[src/rtl/mem_seq_engine.sv]
// mem_seq_engine: start/busy/done sequencer for load, store, fill and copy over a 16x4 memory (optional MEM_SEQ_CHECKSUM_EN)
module mem_seq_engine #(
    parameter int ADDR_W = 4,
    parameter int DATA_W = 4
) (
    input  logic              clk,
    input  logic              reset,
    input  logic              start,
    input  logic [1:0]        op,
    input  logic [ADDR_W-1:0] src_addr,
    input  logic [ADDR_W-1:0] dst_addr,
    input  logic [ADDR_W-1:0] length,
    input  logic [DATA_W-1:0] wr_data,
    output logic              busy,
    output logic              done,
    output logic [DATA_W-1:0] load_data,
    output logic [ADDR_W-1:0] mem_address,
    output logic              mem_write,
    output logic [DATA_W-1:0] mem_wdata,
    input  logic [DATA_W-1:0] mem_rdata
`ifdef MEM_SEQ_CHECKSUM_EN
    ,
    output logic [DATA_W-1:0] checksum
`endif
);
    localparam logic [1:0] IDLE = 2'd0, RD = 2'd1, WR = 2'd2, FIN = 2'd3;
    localparam logic [1:0] OP_LOAD = 2'd0, OP_STORE = 2'd1, OP_FILL = 2'd2, OP_COPY = 2'd3;
    localparam logic [ADDR_W-1:0] ONE = 1;
    logic [1:0]        state, op_r, first_st;
    logic [ADDR_W-1:0] src_r, dst_r, len_r, idx, idx_nxt;
    logic [DATA_W-1:0] wd_r, hold;
    logic              accept;
    // outputs decoded purely from registered state so they never glitch within a cycle
    always_comb begin
        busy        = (state == RD) || (state == WR);
        done        = state == FIN;
        mem_write   = state == WR;
        mem_address = (state == RD) ? src_r + idx : (state == WR) ? dst_r + idx : '0;
        mem_wdata   = (state == WR) ? ((op_r == OP_COPY) ? hold : wd_r) : '0;
        accept      = start && !busy;
        idx_nxt     = idx + ONE;
        first_st    = (op == OP_LOAD) ? RD : (op == OP_STORE) ? WR : (length == '0) ? FIN : (op == OP_FILL) ? WR : RD;
    end
    // operand latch and RD/WR sequencing; a start is only taken from IDLE or FIN
    always_ff @(posedge clk) begin
        if (reset) begin
            state     <= IDLE;
            op_r      <= OP_LOAD;
            src_r     <= '0;
            dst_r     <= '0;
            len_r     <= '0;
            wd_r      <= '0;
            idx       <= '0;
            hold      <= '0;
            load_data <= '0;
        end else if (accept) begin
            op_r  <= op;
            src_r <= src_addr;
            dst_r <= dst_addr;
            len_r <= length;
            wd_r  <= wr_data;
            idx   <= '0;
            state <= first_st;
        end else begin
            case (state)
                RD: begin
                    hold <= mem_rdata;
                    if (op_r == OP_LOAD) load_data <= mem_rdata;
                    state <= (op_r == OP_LOAD) ? FIN : WR;
                end
                WR: begin
                    idx   <= idx_nxt;
                    state <= (op_r == OP_STORE || idx_nxt == len_r) ? FIN : (op_r == OP_FILL) ? WR : RD;
                end
                default: state <= IDLE;
            endcase
        end
    end
`ifdef MEM_SEQ_CHECKSUM_EN
    // running modular sum of every nibble written by the current operation
    always_ff @(posedge clk) begin
        if (reset || accept) checksum <= '0;
        else if (state == WR) checksum <= checksum + mem_wdata;
    end
`endif
endmodule

[config.mk]
export PLATFORM = asap7
export DESIGN_NAME = mem_seq_engine
export DESIGN_NICKNAME = d
export VERILOG_FILES = /design/src/rtl/mem_seq_engine.sv
export SDC_FILE = /design/constraint.sdc
export NUM_CORES = 1
export LEC_CHECK = 0
export BUFFER_PORTS_ARGS = -buffer_cell BUFx2_ASAP7_75t_R
export CAP_MARGIN = 10
export CORE_MARGIN = 1
export CORE_UTILIZATION = 59
export CORNER = TC
export CTS_CLUSTER_DIAMETER = 50
export DETAILED_ROUTE_END_ITERATION = 8
export PLACE_DENSITY = 0.89
export SLEW_MARGIN = 20
export SYNTH_ARGS = -nofsm -noshare
export SYNTH_HDL_FRONTEND = slang
export SYNTH_SLANG_ARGS = --single-unit
[constraint.sdc]
# times in ps, capacitances in fF
create_clock -name clk -period 670 [get_ports clk]
set_input_delay 33.5 -clock clk [delete_from_list [all_inputs] [get_ports clk]]
set_output_delay 33.5 -clock clk [all_outputs]
set_load 2 [all_outputs]
==> results.yml <==
run_status:
  outcome: "completed"
clock_tree:
  clk_latency_ps: 52
  htreeDepth: 2
  clk_pin_slew_ps: 33
  cts.path.max_buffers: 2
  cts_sinks: 32
  cts_buffers: 5
  cts_tree: "built"
  cts_hold_buf: 0
  cts_root_buf: "BUFx2"
  cts_setup_buffers: 0
  cts.repair.resized: 0
job:
  drv_cap: 0
sta:
  slew_viol_final: 0
  fin_skew_ps: 5.66
  finalCriticalPeriod_ps: 392
  final-hold-violation-count: 0
  max_slew.worst_pin.slew_ps: 158
  setup_tns_ps: 0
  fmax_mhz: 2550
  rsz0062_at_grt: "false"
  period_share_pct: 58.6
  setup_violations: 0
  relSlewSlack_pct: 50.5
finish:
  drive_gt1_share_pct: 49.5
  stdcell_count: 268
  finish.utilization_pct: 71.7
  area_growth_pct: 15.1
  n_antenna_cell: 0
  num-nets-final: 249
die:
  rows: 23
  io_pins: 40
  core-area_sq_um: 40.2
  die-area_sq_um: 72.6
  chipWidth_um: 8.52
  die_height_um: 8.52
  start_util_pct: 62.3
yosys:
  yosysWarnings: 1
  synthSimpleGateAreaFrac_pct: 20.1
  synth_nets: 214
  synth_area_sq_um: 25.1
  synth_cells: 186
  ys_ff_latch: 32
  yosysSeqAreaShare_pct: 37.2
  synth_compound_area_share_pct: 23.1
  synthDistinctLibCells: 33
  synth_comb_area_leader: "compound AO/OA/AOI/OAI gates"
  avgSynthCellArea_sq_um: 0.135
  synth_xor_area_share_pct: 8.43
  synthAdderAreaFrac_pct: 2.97
route:
  routed_via_density: 6.43
  drt_iter0_drc: 28
  drc: 0
  drt.antenna.violating_nets: 0
  wire_per_inst_um: 1.56
  routed-via-count: 1722
  drt_wl_total_um: 417
  dr.pass1.iters: 2
global_routing:
  grt_max_degree: 31
  grt.total_usage_pct: 7.74
  grt_pass1_wl_um: 692
  grt_pass1_vias: 1620
  grt_overflow: 0
placed_design:
  finalWeightedCongestion: 0.480
  dp.cells: 260
  dp_hpwl_um: 316
  portBuffers: 39
worst_setup_path:
  arrival_ps: 359
  rrSetupSlack_ps: 348
  rr_worst_depth: 5
  path_class: "flip-flop to primary output"
  crit_path_end: "mem_address[3]"
  end_kind: "primary output"
  cp_max_fo: 10
  regToRegEndpoint: "state[0]"
  crit_required_ps: 637
  critPathLaunch: "idx[0]"
  r2r-start: "state[1]"
  start_kind: "flip-flop"
power:
  p_total_uw: 217
  leakagePower_nw: 25.0
  p_per_area_nw_per_um2: 7520
  peakVddDrop_mv: 2.46
worst_hold_path:
  min-delay-path-class: "primary input to flip-flop"
-- state kept, by name, summed over array words and instances, names as in the netlist --
register   cells
hold           4
dst_r          4
state          2
load_data      4
src_r          4
op_r           2
idx            4
len_r          4
wd_r           4
-- report_power, final --
group	internal [mW]	switching [mW]	total, mW
Combinational	0.0467	0.0436	0.0903
Sequential	0.0796	0.0121	0.0917
Clock	0.0159	0.0194	0.0352
Total	0.142	0.0750	0.217
-- worst min-delay path by stage --
stage | startpoint | end | slack (ps) | cells after the start
after floorplan | dst_addr[0] | dst_r[0] | 53 | 1
after global placement | dst_addr[2] | dst_r[2] | 69 | 2
after detailed placement | src_addr[2] | src_r[2] | 69 | 2
after CTS | wr_data[2] | wd_r[2] | 8 | 2
after global routing | wr_data[2] | wd_r[2] | 5 | 2
final | wr_data[2] | wd_r[2] | 8 | 2
-- worst max-delay path, stage by stage, from the launching register on --
cell	delay, ps
DFFHQNx1	85
OR2x2	40
MAJx2	29
INVx1	12
FAx1	20
XOR2x2	40
XNOR2x2	34
AO22x1	25
BUFx2	22
-- metal layers --
layer	wire length [um]	track usage (%)
M5	19	3.06
M7	0	0
M2	168	17.5
M6	0	0
M4	40	3.87
M3	187	13.8
-- cells in the mapped netlist, drive strengths merged --
cell type | number | area, sq um
AND2 | 5 | 0.554
AND3 | 4 | 0.481
AND5 | 1 | 0.117
AO21 | 10 | 0.875
AO22 | 1 | 0.131
AO32 | 2 | 0.233
AOI21 | 2 | 0.233
BUF | 11 | 1.11
DFFHQN | 32 | 9.33
FA | 3 | 0.612
INV | 21 | 0.933
MAJ | 1 | 0.131
NAND2 | 26 | 2.33
NOR2 | 2 | 0.175
OA21 | 1 | 0.102
OA211 | 32 | 3.73
OAI21 | 3 | 0.350
OAI22 | 1 | 0.146
OR2 | 7 | 0.612
OR3 | 5 | 0.437
OR4 | 3 | 0.335
XNOR2 | 7 | 1.14
XOR2 | 6 | 0.977
-- cells in the final DEF, fill, tap and decap left out, drive strengths merged, types with 4 or more instances in the layout --
| master | netlist | routed |
|---|---|---|
| DFFHQN | 32 | 32 |
| XOR2 | 6 | 6 |
| AND2 | 5 | 5 |
| INV | 21 | 22 |
| BUF | 11 | 46 |
| AND3 | 4 | 4 |
| OA211 | 32 | 32 |
| NAND2 | 26 | 26 |
| AO21 | 10 | 10 |
| XNOR2 | 7 | 7 |
| OR3 | 5 | 5 |
| OR2 | 7 | 7 |
-- logic make-up (layout without fill, tap and decap cells) --
kind of cell | after synthesis | count (layout)
AND/OR/NAND/NOR | 53 | 53
adder cells (fa/ha/maj) | 4 | 4
flip-flops | 32 | 32
XOR/XNOR | 13 | 13
AO/OA/AOI/OAI | 52 | 52
buffers and inverters | 32 | 68
-- layout make-up --
class	count	area, sq um
Clock buffer	7	0.642
Clock inverter	1	0.0729
Fill cell	205	11.4
Inverter	21	0.933
Multi-Input combinational cell	122	13.7
Sequential cell	32	9.33
Tap cell	46	1.34
Timing Repair Buffer	39	2.84
-- stage by stage --
stage / setup slack (ps) / cell area, sq um / hold WS, ps
5_1_grt: 265 / 28.9 / 4.75
2_1_floorplan: 373 / 25.1 / 52.9
6_report: 278 / 28.9 / 8.27
3_5_place_dp: 337 / 28.2 / 69.4
4_1_cts: 276 / 28.9 / 7.93
3_3_place_gp: 341 / 28.2 / 69.1
No activity file was read; power rests on OpenSTA's default activity.
